==> src/rtl/frame_ctrl.sv <==
// Purpose: admits one IMG_W x IMG_H frame at a time into the filter datapath and latches filter_sel per frame.
// Latency: first upstream beat accepted two cycles after up_tvalid rises in IDLE; up/dp handshake is combinational in RUN.
// Backpressure: in RUN up_tready follows dp_tready; outside RUN both up_tready and dp_tvalid are held low.
module frame_ctrl #(
    parameter int IMG_W   = 640,
    parameter int IMG_H   = 480,
    parameter int CNT_W   = 16,
    parameter int TIMEOUT = 4096
) (
    input  logic             clk,
    input  logic             rst,
    input  logic [3:0]       filter_req,
    output logic [3:0]       filter_sel,
    input  logic             up_tvalid,
    input  logic             up_tlast,
    output logic             up_tready,
    output logic             dp_tvalid,
    input  logic             dp_tready,
    input  logic             out_tvalid,
    input  logic             out_tready,
    input  logic             out_tlast,
    output logic             busy,
    output logic [CNT_W-1:0] frame_cnt,
    output logic             err
);

    localparam int TMO_W = $clog2(TIMEOUT + 1);
    localparam int OUT_W = 2 * CNT_W;

    localparam logic [CNT_W-1:0] COL_LAST = CNT_W'(IMG_W - 1);
    localparam logic [CNT_W-1:0] ROW_LAST = CNT_W'(IMG_H - 1);
    localparam logic [OUT_W-1:0] OUT_LAST = OUT_W'(IMG_W * IMG_H - 1);
    localparam logic [TMO_W-1:0] TMO_LAST = TMO_W'(TIMEOUT - 1);

    typedef enum logic [1:0] {
        IDLE  = 2'd0,
        LOAD  = 2'd1,
        RUN   = 2'd2,
        DRAIN = 2'd3
    } state_t;

    state_t           state;
    logic [CNT_W-1:0] col;
    logic [CNT_W-1:0] row;
    logic [OUT_W-1:0] out_cnt;
    logic [TMO_W-1:0] tmo;

    logic             up_beat;
    logic             out_beat;
    logic             in_final;
    logic             out_final;

    // Handshake gating: only RUN connects upstream to the datapath.
    always_comb begin
        dp_tvalid = 1'b0;
        up_tready = 1'b0;
        if (state == RUN) begin
            dp_tvalid = up_tvalid;
            up_tready = dp_tready;
        end
    end

    // Beat qualifiers and frame-position decodes.
    always_comb begin
        up_beat   = up_tvalid & up_tready;
        out_beat  = out_tvalid & out_tready;
        in_final  = (col == COL_LAST) && (row == ROW_LAST);
        out_final = (out_cnt == OUT_LAST);
    end

    assign busy = (state != IDLE);

    // Frame sequencer: state, position counters, output monitor, timeout and status flags.
    always_ff @(posedge clk or posedge rst) begin
        if (rst) begin
            state      <= IDLE;
            col        <= '0;
            row        <= '0;
            out_cnt    <= '0;
            tmo        <= '0;
            filter_sel <= '0;
            frame_cnt  <= '0;
            err        <= 1'b0;
        end else begin
            // Output-side monitor; an IDLE output beat has no frame to belong to.
            if (out_beat) begin
                if (state == IDLE) begin
                    err <= 1'b1;
                end else begin
                    out_cnt <= out_cnt + 1'b1;
                    if (out_tlast && !out_final) begin
                        err <= 1'b1;
                    end
                end
            end

            case (state)
                IDLE: begin
                    if (up_tvalid) begin
                        filter_sel <= filter_req;
                        col        <= '0;
                        row        <= '0;
                        out_cnt    <= '0;
                        tmo        <= '0;
                        state      <= LOAD;
                    end
                end

                // One settle cycle so filter_sel is stable before the first pixel.
                LOAD: begin
                    state <= RUN;
                end

                // Frame length is fixed by the counters; tlast is only checked.
                RUN: begin
                    if (up_beat) begin
                        if (up_tlast != in_final) begin
                            err <= 1'b1;
                        end
                        if (col == COL_LAST) begin
                            col <= '0;
                            row <= in_final ? '0 : row + 1'b1;
                        end else begin
                            col <= col + 1'b1;
                        end
                        if (in_final) begin
                            tmo   <= '0;
                            state <= DRAIN;
                        end
                    end
                end

                DRAIN: begin
                    if (out_beat) begin
                        tmo <= '0;
                        if (out_final) begin
                            if (!out_tlast) begin
                                err <= 1'b1;
                            end
                            frame_cnt <= frame_cnt + 1'b1;
                            state     <= IDLE;
                        end
                    end else if (tmo == TMO_LAST) begin
                        err   <= 1'b1;
                        state <= IDLE;
                    end else begin
                        tmo <= tmo + 1'b1;
                    end
                end

                default: state <= IDLE;
            endcase
        end
    end

endmodule

==> config.mk <==
export PLATFORM = asap7
export DESIGN_NAME = frame_ctrl
export DESIGN_NICKNAME = d
export VERILOG_FILES = /design/src/rtl/frame_ctrl.sv
export SDC_FILE = /design/constraint.sdc
export NUM_CORES = 1
export LEC_CHECK = 0
export ABC_AREA = 1
export BUFFER_PORTS_ARGS = -buffer_cell BUFx2_ASAP7_75t_R
export CAP_MARGIN = 10
export CORE_MARGIN = 1
export CORE_UTILIZATION = 40
export CORNER = TC
export DETAILED_ROUTE_END_ITERATION = 10
export GPL_TIMING_DRIVEN = 1
export PLACE_DENSITY_LB_ADDON = 0.08
export RECOVER_POWER = 100
export SLEW_MARGIN = 20
export SYNTH_ARGS = -nofsm -noshare
export SYNTH_HDL_FRONTEND = slang
export SYNTH_SLANG_ARGS = --single-unit
==> constraint.sdc <==
# times in ps, capacitances in fF
create_clock -name clk -period 915 [get_ports clk]
set_input_delay 91.5 -clock clk [delete_from_list [all_inputs] [get_ports clk]]
set_output_delay 91.5 -clock clk [all_outputs]
set_load 2 [all_outputs]
==> asap7_excerpts/config.mk <==
# From asap7/config.mk (excerpt)
# A value set with ?= is a default, which the design's own settings replace.
export DONT_USE_CELLS          = *x1p*_ASAP7* *xp*_ASAP7*
export DONT_USE_CELLS          += SDF* ICG*
export IO_PLACER_H             ?= M4
export IO_PLACER_V             ?= M5
export PLACE_DENSITY ?= 0.60
export MIN_ROUTING_LAYER       ?= M2
export MIN_CLK_ROUTING_LAYER   ?= M4
export MAX_ROUTING_LAYER       ?= M7
==> asap7_excerpts/tech.lef <==
# From asap7/lef/asap7_tech_1x_201209.lef (excerpt)
LAYER M2
  TYPE ROUTING ;
  DIRECTION HORIZONTAL ;
  WIDTH 0.018 ;
  PITCH 0.045 0.036 ;
END M2
LAYER M3
  TYPE ROUTING ;
  DIRECTION VERTICAL ;
  PITCH 0.036 ;
  WIDTH 0.018 ;
END M3
LAYER M4
  TYPE ROUTING ;
  DIRECTION HORIZONTAL ;
  PITCH 0.048 ;
  WIDTH 0.024 ;
END M4
LAYER M5
  TYPE ROUTING ;
  DIRECTION VERTICAL ;
  PITCH 0.048 ;
  WIDTH 0.024 ;
END M5
LAYER M6
  TYPE ROUTING ;
  DIRECTION HORIZONTAL ;
  PITCH 0.064 ;
  WIDTH 0.032 ;
END M6
LAYER M7
  TYPE ROUTING ;
  DIRECTION VERTICAL ;
  PITCH 0.064 ;
  WIDTH 0.032 ;
  TYPE ROUTING ;
  DIRECTION VERTICAL ;
END M7
# From asap7/lef/asap7sc7p5t_28_R_1x_220121a.lef (excerpt)
SITE asap7sc7p5t
  CLASS CORE ;
  SIZE 0.054 BY 0.270 ;
END asap7sc7p5t
==> asap7_excerpts/setRC.tcl <==
# From asap7/setRC.tcl (excerpt)
# Resistance in kohm and capacitance in fF, per um of wire. Final timing uses extracted values instead.
set_layer_rc -layer M2 -resistance 4.62311E-02 -capacitance 1.84542E-01
set_layer_rc -layer M3 -resistance 3.63251E-02 -capacitance 1.53955E-01
set_layer_rc -layer M4 -resistance 2.03083E-02 -capacitance 1.89434E-01
set_layer_rc -layer M5 -resistance 1.93005E-02 -capacitance 1.71593E-01
set_layer_rc -layer M6 -resistance 1.18619E-02 -capacitance 1.76146E-01
set_layer_rc -layer M7 -resistance 1.25311E-02 -capacitance 1.47030E-01
set_wire_rc -signal -resistance 3.23151E-02 -capacitance 1.73323E-01
set_wire_rc -clock -resistance 5.13971E-02 -capacitance 1.44549E-01
==> asap7_excerpts/cells.lib <==
/* Excerpt of the cell library that the flow read, with its values unchanged. Cells: for some kinds
   of gate, the type with the most total area after synthesis of the first run. It also covers part
   of the worst setup path after layout of the first run. Delay tables are given for some arcs of
   that path. Further tables are examples, with their first few index points only. All files have
   the units and conditions of the first. Everything else is left out. */
/* asap7/lib/NLDM/asap7sc7p5t_INVBUF_RVT_TT_nldm_220122.lib.gz */
library (asap7sc7p5t_INVBUF_RVT_TT_nldm_211120) {
  delay_model : table_lookup;
  capacitive_load_unit (1,ff);
  leakage_power_unit : "1pW";
  time_unit : "1ps";
  voltage_unit : "1V";
  nom_temperature : 25;
  nom_voltage : 0.7;
  operating_conditions (PVT_0P7V_25C) {
    process : 1;
    temperature : 25;
    voltage : 0.7;
  }
  lu_table_template (delay_template_7x7_x1) {
    variable_1 : input_net_transition;
    variable_2 : total_output_net_capacitance;
  }
  cell (BUFx2_ASAP7_75t_R) {
    area : 0.0729;
    pin (Y) {
      direction : output;
      function : "A";
      timing () {
        related_pin : "A";
        timing_sense : positive_unate;
        timing_type : combinational;
        cell_fall (delay_template_7x7_x1) {
          index_1 ("5, 10, 20, 40, 80, 160, 320");
          index_2 ("1.44, 2.88, 5.76, 11.52, 23.04, 46.08, 92.16");
          values ( \
            "18.469, 21.5177, 26.7805, 36.4587, 55.2937, 92.8053, 167.651", \
            "20.1543, 23.2247, 28.4881, 38.1668, 57.0363, 94.5265, 169.396", \
            "23.8343, 26.8191, 32.0155, 41.7962, 60.6564, 98.2173, 173.081", \
            "30.2713, 33.4216, 38.7057, 48.4234, 67.1997, 104.667, 179.54", \
            "39.1506, 42.5447, 48.1008, 57.9234, 76.8625, 114.324, 189.127", \
            "51.4428, 55.2048, 61.1634, 71.2342, 90.1515, 127.804, 202.553", \
            "67.8243, 72.1925, 78.8022, 89.4095, 108.375, 145.638, 220.33" \
          );
        }
      }
    }
    pin (A) {
      direction : input;
      capacitance : 0.534279;
    }
  }
  cell (INVx1_ASAP7_75t_R) {
    area : 0.04374;
    leakage_power () {
      value : 51.1588;
    }
    pin (Y) {
      direction : output;
      function : "!A";
    }
    pin (A) {
      direction : input;
      capacitance : 0.619928;
    }
  }
}
/* asap7/lib/NLDM/asap7sc7p5t_SEQ_RVT_TT_nldm_220123.lib */
library (asap7sc7p5t_SEQ_RVT_TT_nldm_220123) {
  power_lut_template (passive_power_template_7x1) {
    variable_1 : input_transition_time;
  }
  cell (DFFASRHQNx1_ASAP7_75t_R) {
    area : 0.37908;
    leakage_power () {
      value : 288.555;
    }
    pin (QN) {
      direction : output;
      function : "IQN";
    }
    pin (CLK) {
      direction : input;
      capacitance : 0.462899;
      internal_power () {
        when : "(!D * !RESETN * !SETN * !QN)";
        rise_power (passive_power_template_7x1) {
          index_1 ("5, 10, 20");
          values ( \
            "0.267014, 0.264108, 0.259228" \
          );
        }
      }
    }
    pin (D) {
      direction : input;
      capacitance : 0.561679;
    }
    pin (RESETN) {
      direction : input;
      capacitance : 0.73979;
    }
    pin (SETN) {
      direction : input;
      capacitance : 1.07945;
    }
    ff (IQN,IQNN) {
      clear : "!SETN";
      clocked_on : "CLK";
      next_state : "!D";
      preset : "!RESETN";
    }
  }
}
/* asap7/lib/NLDM/asap7sc7p5t_SIMPLE_RVT_TT_nldm_211120.lib.gz */
library (asap7sc7p5t_SIMPLE_RVT_TT_nldm_211120) {
  lu_table_template (delay_template_7x7_x1) {
    variable_1 : input_net_transition;
    variable_2 : total_output_net_capacitance;
  }
  cell (NAND2x1_ASAP7_75t_R) {
    area : 0.08748;
    leakage_power () {
      value : 91.2355;
    }
    pin (Y) {
      direction : output;
      function : "(!A) + (!B)";
    }
    pin (A) {
      direction : input;
      capacitance : 0.990183;
    }
    pin (B) {
      direction : input;
      capacitance : 0.990331;
    }
  }
  cell (NOR2x1_ASAP7_75t_R) {
    area : 0.08748;
    leakage_power () {
      value : 82.0628;
    }
    pin (Y) {
      direction : output;
      function : "(!A * !B)";
      timing () {
        related_pin : "B";
        timing_sense : negative_unate;
        timing_type : combinational;
        cell_fall (delay_template_7x7_x1) {
          index_1 ("5, 10, 20, 40, 80, 160, 320");
          index_2 ("0.72, 1.44, 2.88, 5.76, 11.52, 23.04, 46.08");
          values ( \
            "7.43746, 9.9339, 14.7059, 24.0768, 42.7838, 80.1094, 154.764", \
            "9.06089, 11.5417, 16.4448, 25.7787, 44.5342, 81.8424, 156.466", \
            "11.6821, 14.8341, 19.867, 29.299, 48.0189, 85.2409, 159.968", \
            "15.2783, 19.5744, 26.2043, 36.3938, 55.0684, 92.5107, 166.811", \
            "20.1884, 25.9605, 35.1044, 48.7026, 69.7167, 107.044, 181.205", \
            "26.9752, 34.8514, 47.2917, 66.0905, 94.0984, 135.964, 210.14", \
            "36.3657, 47.0843, 63.6853, 89.4632, 127.108, 184.665, 268.804" \
          );
        }
      }
    }
    pin (A) {
      direction : input;
      capacitance : 1.00136;
    }
    pin (B) {
      direction : input;
      capacitance : 1.01718;
    }
  }
}
# Cells and area after synthesis of the first run, for the excerpt's cell types
[synth_cells_by_type]
columns = ["cell", "n", "area_um2"]
rows = [
  ["DFFASRHQNx1", 100, 37.908],
  ["NOR2x1", 104, 9.098],
  ["NAND2x1", 86, 7.523],
  ["INVx1", 117, 5.118],
  ["BUFx2", 14, 1.021],
  ["types not in the excerpt (26)", 309, 34.642],
  ["all cells", 730, 95.309],
]

# Slew, load and delay along the final worst setup path of the first run
# With extracted wires. A load is pins plus wire; the timer also models wire resistance, so a delay can differ from the table's value at that load.
[layout_launch]
kind = "register to register"
launch_clock_arrival_ps = 66.7
[layout_arcs]
columns = ["cell", "arc", "edges", "input_wire_delay_ps", "in_slew_ps", "load_fF", "cell_delay_ps"]
rows = [
  ["DFFASRHQNx1", "CLK->QN", "rise->fall", 0.0, 30.4, 6.44, 91.0],
  ["NAND2x1", "B->Y", "fall->rise", 0.5, 62.6, 6.91, 54.1],
  ["NOR2x1", "B->Y", "rise->fall", 0.2, 73.7, 0.55, 18.1],
  ["BUFx2", "A->Y", "fall->fall", 0.0, 18.8, 35.84, 74.9],
  ["INVx1", "A->Y", "fall->rise", 6.2, 140.7, 20.50, 132.1],
  ["AO32x1", "B2->Y", "rise->rise", 3.9, 210.5, 0.57, 47.0],
  ["AND2x2", "B->Y", "rise->rise", 0.0, 17.0, 0.69, 21.3],
]
[layout_capture]
arrival_time_ps = 516.1
t_required_ps = 965.1
path_slack_ps = 449.0

==> results of run 1 <==
-- registers in the layout, indices dropped and copies added (netlist names) --
| register | count |
|---|---|
| out_cnt | 32 |
| col | 16 |
| frame_cnt | 16 |
| row | 16 |
| tmo | 13 |
| filter_sel | 4 |
| state | 2 |
| err | 1 |
-- final cells by class --
cell class	count	area (um2)
tie cells	100	4.37
well taps	112	3.27
clock buffers	13	1.44
multi-input cells	490	49.8
inverters	119	5.21
clock inverters	3	0.539
flip-flops and latches	100	37.9
fillers	1265	127
repair buffers	38	2.77
-- critical path, cell delays in order (launching register included) --
cell and delay, ps:
DFFASRHQNx1 91, NAND2x1 54, NOR2x1 18, BUFx2 75
INVx1 132, AO32x1 47, AND2x2 21
-- power by group --
group | switching (mW) | internal, mW | total, mW
clock network | 0.0461 | 0.0305 | 0.0765
logic | 0.0386 | 0.0319 | 0.0706
registers | 0.0198 | 0.122 | 0.142
total | 0.104 | 0.185 | 0.289
-- routing by layer --
| metal | vias up | wire length (um) | GRT usage [%] | part of all wire [%] |
|---|---|---|---|---|
| M6 | 0 | 0 | 0 | 0 |
| M1 | 2466 | - | - | - |
| M7 | - | 0 | 0 | 0 |
| M2 | 3532 | 696 | 15.8 | 41 |
| M5 | 0 | 34 | 1.52 | 2.0 |
| M4 | 41 | 80 | 1.55 | 4.7 |
| M3 | 192 | 890 | 15.2 | 52 |
-- per-stage QoR --
| step | power [mW] | utilization, % | hold WS (ps) | instance area, um2 |
|---|---|---|---|---|
| 2_1_floorplan | 0.207 | - | 54.8 | 99.6 |
| 3_3_place_gp | 0.216 | 44.7 | 56.2 | 104 |
| 3_5_place_dp | 0.217 | 44.7 | 56.7 | 104 |
| 4_1_cts | 0.293 | 45.6 | 37.5 | 106 |
| 5_1_grt | 0.302 | 45.3 | 35.2 | 105 |
| 6_report | 0.289 | 45.3 | 39.6 | 105 |
-- placed cells by master, fill, tap and decap left out --
cell,n
AND2x2,29
BUFx8,1
NAND2x1,90
NAND2x2,1
OA211x2,1
AND3x1,53
NOR2x1,107
AOI21x1,24
NOR3x1,16
AOI22x1,5
OA21x2,17
NOR2x2,1
OR4x1,3
AND4x1,6
OAI21x1,31
AOI211x1,3
INVx5,1
OR2x2,6
NAND3x2,1
INVx1,119
DFFASRHQNx1,100
TIEHIx1,100
OR3x1,15
INVx6,1
BUFx2,40
BUFx4,9
XOR2x2,18
AO21x1,41
NAND3x1,21
BUFx10,1
AO32x1,1
CKINVDCx5p33,1
-- cells by family after synthesis --
group	count (synthesis)	share of synthesized area, %
and+or+nand+nor	349	36.0
buffers and inverters	139	7.30
AOI/OAI and AO/OA	123	13.9
DFF	100	39.8
xor gates and xnor gates	18	3.03
other	1	0.0459
-- final timing paths --
kind,to
min,filter_sel[0]$_DFFE_PP0P_
max reg2reg,out_cnt[10]$_DFF_PP0_
min reg2reg,tmo[5]$_DFFE_PP0P_
max in group asynchronous,out_cnt[17]$_DFF_PP0_
min in group asynchronous,frame_cnt[0]$_DFFE_PP0P_
max,out_cnt[10]$_DFF_PP0_
==> impl_metrics.tcl, run 1 <==
set metrics [dict create \
    irDropWorstVdd_v 0.000925 \
    skew_ps 5.68 \
    crit_path_start "state[0]$_DFFE_PP0P_" \
    drive_gt1_share_pct 14.8 \
    grt_usage_pct 7.04 \
    cts_setup_buffers 0 \
    leakagePower_nw 69.9 \
    hold_buffers 0 \
    final_nets 870 \
    ys_top_cells_by_count "INVx1 (117), NOR2x1 (104), DFFASRHQNx1 (100), NAND2x1 (86), AND3x1 (52)" \
    io_pins 36 \
    dieWidth_um 17.4 \
    end_kind "register" \
    reg2reg_slack_ps 449 \
    layout_min_cycle_time_ps 466 \
    synth.most_common_cell "INVx1" \
    ys_async_sr_fraction_pct 100 \
    dr.pass1.iters 3 \
    vias 6231 \
    grt_pass1_wl_um 2820 \
    drt_first_iter_violations 122 \
    yosysWarnings 1 \
    relSlewSlack_pct -16.4 \
    yosys-top-cells-area "DFFASRHQNx1 (40%), NOR2x1 (9.5%), NAND2x1 (7.9%)" \
    timing.final.crit_share_pct 50.9 \
    avgSynthCellArea_um2 0.131 \
    synthCells 730 \
    synth_top_cell_by_area "DFFASRHQNx1" \
    viasPerCell 6.39 \
    path_max_fanout 33 \
    timing.rr.start "state[0]$_DFFE_PP0P_" \
    die_y_um 17.4 \
    totalWireLength_um 1700 \
    ys_ff_latch 100 \
    numCtsBuffers 9 \
    slew_viol_final 44 \
    coreArea_um2 233 \
    initial_utilization_pct 41.0 \
    worstHoldStart "filter_req[0]" \
    yosysTopAreaCellShare_pct 39.8 \
    wl_per_cell_um 1.74 \
    hold_violations 0 \
    cts_tree "done" \
    holdCritPathClass "input port to register" \
    ant_nets 0 \
    die_area_um2 304 \
    layoutNonFillerInstCount 975 \
    violations "max-slew violations" \
    rows 56 \
    hpwl_um 1260 \
    clk_pin_slew_ps 32 \
    dpl.cell_count 959 \
    insertion_delay_ps 68 \
    power_density_nw_per_um2 2750 \
    critPathKind "register to register" \
    cts.repair.resized 0 \
    num_antenna_cells 0 \
    min_path_cells 2 \
    rsz0062_at_grt "no" \
    crit_required_ps 965 \
    port_buffers 35 \
    seq_area_frac_synth_pct 39.8 \
    gp_congestion 0.542 \
    cts_root_buffer "BUFx4" \
    drc 0 \
    syn_area_um2 95.3 \
    setup_slack_ps 449 \
    finalSetupTns_ps 0 \
    dpl_worst_slack_ps 501 \
    grt_pass1_vias 5989 \
    clockBufferDepth 2 \
    cp.arrival_ps 516 \
    grt_overflow_total 0 \
    tightestPinTransition_ps 373 \
    outcome "finished, violations left" \
    setup-violations-final 0 \
    grt_max_degree 59 \
    maxCapViolCount 0 \
    htreeDepth 3 \
    startpoint_type "register" \
    fmax_mhz 2150 \
    clock_sinks 100 \
    worstRegToRegCells 6 \
    area_growth_pct 10.5 \
    ys.flop_type "DFFASRHQNx1" \
    yosysUniqueCellTypes 31 \
]
Power figures use the tool's default switching activity.
==> run 2, diff against run 1 <==
==> constraint.sdc (replaced) <==
# times in ps, capacitances in fF
create_clock -name clk -period 400 [get_ports clk]
set_input_delay 40 -clock clk [delete_from_list [all_inputs] [get_ports clk]]
set_output_delay 40 -clock clk [all_outputs]
set_load 2 [all_outputs]
==> impl_metrics.tcl, run 2 (synthesis gave the netlist of run 1 again) <==
set metrics [dict create \
    layout_min_cycle_time_ps 365 \
    hpwl_um 1280 \
    num_antenna_cells 0 \
    cts_tree "done" \
    grt_pass1_wl_um 2880 \
    grt_max_degree 59 \
    min_path_cells 3 \
    holdCritPathClass "input port to register" \
    largest_reg_flops 32 \
    gp_congestion 0.537 \
    rsz0062_at_grt "no" \
    viasPerCell 6.47 \
    dr.pass1.iters 3 \
    tightestPinTransition_ps 507 \
    drc 0 \
    path_max_fanout 7 \
    leakagePower_nw 71.4 \
    hold_path_end "filter_sel[0]$_DFFE_PP0P_" \
    pwr-share-comb_pct 24.1 \
    reg2reg_slack_ps 35 \
    final_common_cell "INVx1" \
    wl_per_cell_um 1.77 \
    io_pins 36 \
    dieWidth_um 17.4 \
    crit_path_start "state[0]$_DFFE_PP0P_" \
    power_switching_mw 0.241 \
    setup-violations-final 0 \
    die_y_um 17.4 \
    final_nets 879 \
    seq_power_share_pct 48.2 \
    vias 6367 \
    clk_pin_slew_ps 31 \
    grt_overflow_total 0 \
    finalSetupTns_ps 0 \
    violations "max-capacitance violations, max-slew violations" \
    timing.final.crit_share_pct 91.3 \
    path_cells "NAND2x1, AND2x2, NAND2x2, NOR2x2, NAND3x2, NOR2x2, NAND2x2, OAI21x1, NAND2x1" \
    numCtsBuffers 9 \
    worstRegToRegCells 9 \
    grt_pass1_vias 6002 \
    p_int_mw 0.433 \
    skew_ps 5.53 \
    layoutNonFillerInstCount 984 \
    final_cell_mix "INVx1 (118), NOR2x1 (105), DFFASRHQNx1 (100), TIEHIx1 (100), NAND2x1 (87)" \
    maxCapViolCount 1 \
    initial_utilization_pct 41.0 \
    area_growth_pct 11.5 \
    cts.repair.resized 0 \
    timing.rr.start "state[0]$_DFFE_PP0P_" \
    grt_usage_pct 7.18 \
    cpPeakStageDelay_ps 90 \
    irDropWorstVdd_v 0.00232 \
    cp.arrival_ps 416 \
    end_kind "register" \
    max_flop_register "out_cnt" \
    drt_first_iter_violations 94 \
    crit_required_ps 450 \
    power_frac_clock_pct 27.7 \
    relSlewSlack_pct -58.6 \
    startpoint_type "register" \
    critPathKind "register to register" \
    drive_gt1_share_pct 16.5 \
    clockBufferDepth 2 \
    outcome "finished, violations left" \
    clock_sinks 100 \
    crit_slowest_cell "DFFASRHQNx1" \
    insertion_delay_ps 68 \
    worst_r2r_endpoint "out_cnt[27]$_DFF_PP0_" \
    cts_root_buffer "BUFx4" \
    fill_cells 1245 \
    coreArea_um2 233 \
    die_area_um2 304 \
    slew_viol_final 59 \
    port_buffers 35 \
    fmax_mhz 2740 \
    worstHoldStart "filter_req[0]" \
    rows 56 \
    htreeDepth 3 \
    dpl.cell_count 963 \
    ant_nets 0 \
    power_density_nw_per_um2 6340 \
    hold_violations 0 \
    totalWireLength_um 1740 \
    switching_share_pct 35.8 \
]
## run 2: area by class of cell
cell class | count | area, um2 | area share, %
clock buffers | 13 | 1.60 | 1.51
clock inverters | 3 | 0.306 | 0.288
inverters | 119 | 5.22 | 4.91
multi-input cells | 490 | 50.2 | 47.2
flip-flops and latches | 100 | 37.9 | 35.7
well taps | 112 | 3.27 | 3.07
tie cells | 100 | 4.37 | 4.11
repair buffers | 47 | 3.43 | 3.22
## run 2: metrics by stage
stage          instance area, um2  setup WS [ps]  hold WS [ps]  power (mW)  util (%)
6_report                      106           34.8          5.22       0.674      45.7
3_5_place_dp                  105           47.1          56.5       0.496      44.9
3_3_place_gp                  105           54.6          56.4       0.493      44.9
2_1_floorplan                99.6           83.3          45.9       0.474         -
4_1_cts                       107           46.6          1.58       0.681      45.9
5_1_grt                       106           17.6         0.137       0.701      45.7
## run 2: power groups by stage
stage	combinational, mW	sequential, mW	clock [mW]
finish	0.163	0.325	0.187
global placement	0.161	0.332	0
detailed placement	0.163	0.333	0
floorplan	0.152	0.322	0
CTS	0.165	0.325	0.191
global route	0.173	0.329	0.200
## run 2: worst max-delay path: cells and delay by family, from the launching register on
kind | cells | cell delay [ps]
AND/OR/NAND/NOR | 8 | 239
flip-flops | 1 | 90
AO/OA/AOI/OAI | 1 | 14
## run 2: worst max path at each step
stage / endpoint / slack (ps)
6_report: out_cnt[27]$_DFF_PP0_ / 35
3_3_place_gp: row[4]$_DFFE_PP0P_ / 55
3_5_place_dp: row[4]$_DFFE_PP0P_ / 47
4_1_cts: row[4]$_DFFE_PP0P_ / 47
5_1_grt: out_cnt[27]$_DFF_PP0_ / 18
2_1_floorplan: tmo[1]$_DFFE_PP0P_ / 83
## run 2: layer usage
metal / GRT usage (%) / up-vias / wire (um)
M3: 14.4 / 197 / 866
M1: - / 2483 / -
M5: 1.42 / 0 / 30
M4: 1.46 / 40 / 83
M7: 0 / - / 0
M2: 17.7 / 3647 / 759
M6: 0 / 0 / 0
## run 2: what timing repair did
item / CTS / global route
setup buffers: 0 / 0
hold buffers: 5 / 0
hold endpoints to repair: 5 / 0
==> run 3, diff against run 2 <==
--- a/config.mk
+++ b/config.mk
@@ -5,7 +5,7 @@
 export SDC_FILE = /design/constraint.sdc
 export NUM_CORES = 1
 export LEC_CHECK = 0
-export ABC_AREA = 1
+export ABC_AREA = 0
 export BUFFER_PORTS_ARGS = -buffer_cell BUFx2_ASAP7_75t_R
 export CAP_MARGIN = 10
 export CORE_MARGIN = 1
@@ -15,6 +15,7 @@
 export GPL_TIMING_DRIVEN = 1
 export PLACE_DENSITY_LB_ADDON = 0.08
 export RECOVER_POWER = 100
+export SETUP_SLACK_MARGIN = 30.0
 export SLEW_MARGIN = 20
 export SYNTH_ARGS = -nofsm -noshare
 export SYNTH_HDL_FRONTEND = slang
==> impl_metrics.tcl, run 3 <==
set metrics [dict create \
    path_max_fanout 9 \
    io_pins 36 \
    gp_congestion 0.535 \
    initial_utilization_pct 40.9 \
    final_nets 750 \
    cts_root_buffer "BUFx4" \
    cpLargestDelayFamily "simple AND/OR/NAND/NOR gates" \
    tightestPinTransition_ps 451 \
    drive_gt1_share_pct 23.4 \
    ys.flop_type "DFFASRHQNx1" \
    m4_length_um 105 \
    die_y_um 16.3 \
    synthCells 589 \
    placed_area_um2 91.4 \
    cts_tree "done" \
    rsz0062_at_grt "no" \
    dieWidth_um 16.3 \
    worstHoldStart "out_tvalid" \
    skew_ps 5.91 \
    holdCritPathClass "input port to register" \
    yosys-top-cells-area "DFFASRHQNx1 (46%), INVx1 (5.1%), AND3x1 (5.0%)" \
    drt_first_iter_violations 130 \
    clockBufferDepth 2 \
    power_frac_clock_pct 23.3 \
    worstRegToRegCells 7 \
    outcome "finished, violations left" \
    seq_power_share_pct 45.3 \
    htreeDepth 3 \
    timing.rr.start "state[1]$_DFFE_PP0P_" \
    critPathMostFrequentCell "OR3x1" \
    max_flop_register "out_cnt" \
    setup-violations-final 0 \
    layoutNonFillerInstCount 847 \
    layout_min_cycle_time_ps 362 \
    avgSynthCellArea_um2 0.140 \
    crit_slowest_cell "OR4x2" \
    relSlewSlack_pct -40.9 \
    ys_ff_latch 100 \
    insertion_delay_ps 68 \
    ant_nets 0 \
    pwr-share-comb_pct 31.4 \
    end_kind "register" \
    power_switching_mw 0.276 \
    numCtsBuffers 9 \
    fill_cells 1052 \
    hold_violations 0 \
    grt_overflow_total 0 \
    drt-m2-wl_um 669 \
    grt_pass1_wl_um 2520 \
    port_buffers 35 \
    drc 0 \
    die_area_um2 267 \
    coreArea_um2 201 \
    final_cell_mix "DFFASRHQNx1 (100), TIEHIx1 (100), INVx1 (95)" \
    grt_max_degree 101 \
    synth.most_common_cell "DFFASRHQNx1" \
    path_cells "BUFx2, AND2x2, OR3x1, OR4x2, OR3x1, OA211x2, AO21x1" \
    yosysWarnings 1 \
    crit_required_ps 463 \
    clock_sinks 100 \
    vias 5765 \
    rows 52 \
    final_area_um2 93.8 \
    finalHoldWorstSlack_ps 6.79 \
    violations "max-slew violations" \
    routed-wl-m3_um 761 \
    cp.arrival_ps 425 \
    syn_area_um2 82.2 \
    hold_path_end "err$_DFF_PP0_" \
    critPathKind "register to register" \
    grt_pass1_vias 5184 \
    synth_top_cell_by_area "DFFASRHQNx1" \
    totalWireLength_um 1560 \
    maxCapViolCount 0 \
    leakagePower_nw 64.8 \
    viasPerCell 6.81 \
    ys_top_cells_by_count "DFFASRHQNx1 (100), INVx1 (96), AND3x1 (47), AO21x1 (46), OR3x1 (40)" \
    switching_share_pct 36.9 \
    min_path_cells 3 \
    finalSetupTns_ps 0 \
    timing.final.crit_share_pct 90.5 \
    wl_per_cell_um 1.84 \
    dpl.cell_count 819 \
    area_growth_pct 14.1 \
    ys_async_sr_fraction_pct 100 \
    reg2reg_slack_ps 38 \
    seq_area_frac_synth_pct 46.1 \
    p_int_mw 0.471 \
    irDropWorstVdd_v 0.00239 \
    grt_usage_pct 7.22 \
    dr.pass1.iters 3 \
    power_density_nw_per_um2 7960 \
    worst_r2r_endpoint "out_cnt[30]$_DFF_PP0_" \
    num_antenna_cells 0 \
    startpoint_type "register" \
    fmax_mhz 2760 \
    clk_pin_slew_ps 30 \
    top_layer "M5" \
    yosysUniqueCellTypes 41 \
    cpPeakStageDelay_ps 61 \
    final_core_util_pct 46.7 \
    hpwl_um 1080 \
    critPathBufInv 1 \
    yosysTopAreaCellShare_pct 46.1 \
    slew_viol_final 101 \
    largest_reg_flops 32 \
]
-- run 3: routing by layer --
metal	GRT usage (%)	up-vias
M1	-	2203
M2	17.6	3305
M3	14.2	240
M4	2.16	17
M5	1.26	0
M6	0	0
M7	0	-
-- run 3: worst max-delay path by stage --
| stage | start | endpoint | slack, ps | cells past startpoint |
|---|---|---|---|---|
| floorplan | out_cnt[14]$_DFF_PP0_ | frame_cnt[8]$_DFFE_PP0P_ | 58 | 8 |
| finish | state[1]$_DFFE_PP0P_ | out_cnt[30]$_DFF_PP0_ | 38 | 7 |
| global placement | out_cnt[3]$_DFF_PP0_ | frame_cnt[13]$_DFFE_PP0P_ | 25 | 5 |
| CTS | out_cnt[3]$_DFF_PP0_ | frame_cnt[4]$_DFFE_PP0P_ | 31 | 5 |
| global route | out_cnt[12]$_DFF_PP0_ | err$_DFF_PP0_ | 29 | 7 |
| detailed placement | out_cnt[3]$_DFF_PP0_ | frame_cnt[13]$_DFFE_PP0P_ | 20 | 5 |
-- run 3: final cells by class --
| cell class | instances | area (um2) | share of cell area, % |
|---|---|---|---|
| multi-input cells | 370 | 37.9 | 40.4 |
| tie cells | 100 | 4.37 | 4.66 |
| clock inverters | 4 | 0.365 | 0.389 |
| clock buffers | 12 | 1.40 | 1.49 |
| repair buffers | 59 | 4.46 | 4.76 |
| well taps | 104 | 3.03 | 3.23 |
| flip-flops and latches | 100 | 37.9 | 40.4 |
| inverters | 98 | 4.34 | 4.63 |
-- run 3: cells by family after synthesis --
| group | count (synthesis) | share of synthesized area [%] |
|---|---|---|
| XOR/XNOR | 25 | 5.09 |
| flip-flops | 100 | 46.1 |
| buffers and inverters | 118 | 7.63 |
| AO/OA/AOI/OAI | 104 | 13.5 |
| other | 1 | 0.0532 |
| AND/OR/NAND/NOR | 241 | 27.6 |
-- run 3: through the flow --
step / total power, mW / setup slack (ps)
after floorplan: 0.538 / 57.6
after global routing: 0.776 / 29.3
after CTS: 0.750 / 31.4
after detailed placement: 0.577 / 19.7
final: 0.747 / 38.1
after global placement: 0.573 / 24.9
-- run 3: worst reg2reg max path: stages (launching register included) --
cell and delay, ps:
DFFASRHQNx1 59, BUFx2 31, AND2x2 35, OR3x1 56, OR4x2 63, OR3x1 50
OA211x2 42, AO21x1 24
-- run 3: power by group through the flow --
stage | clock network, mW | registers [mW] | logic, mW
4_1_cts | 0.179 | 0.339 | 0.232
2_1_floorplan | 0 | 0.336 | 0.202
5_1_grt | 0.187 | 0.342 | 0.248
3_3_place_gp | 0 | 0.345 | 0.228
6_report | 0.174 | 0.338 | 0.235
3_5_place_dp | 0 | 0.346 | 0.230
-- run 3: repair_timing --
action                                  4_1_cts  5_1_grt
endpoints found under the hold margin         5        2
pin swaps                                     0        0
resized for setup                             1        0
setup buffers                                 0        5
cloned                                        0        0
endpoints found under the setup margin        8        9
hold buffers                                  5        2
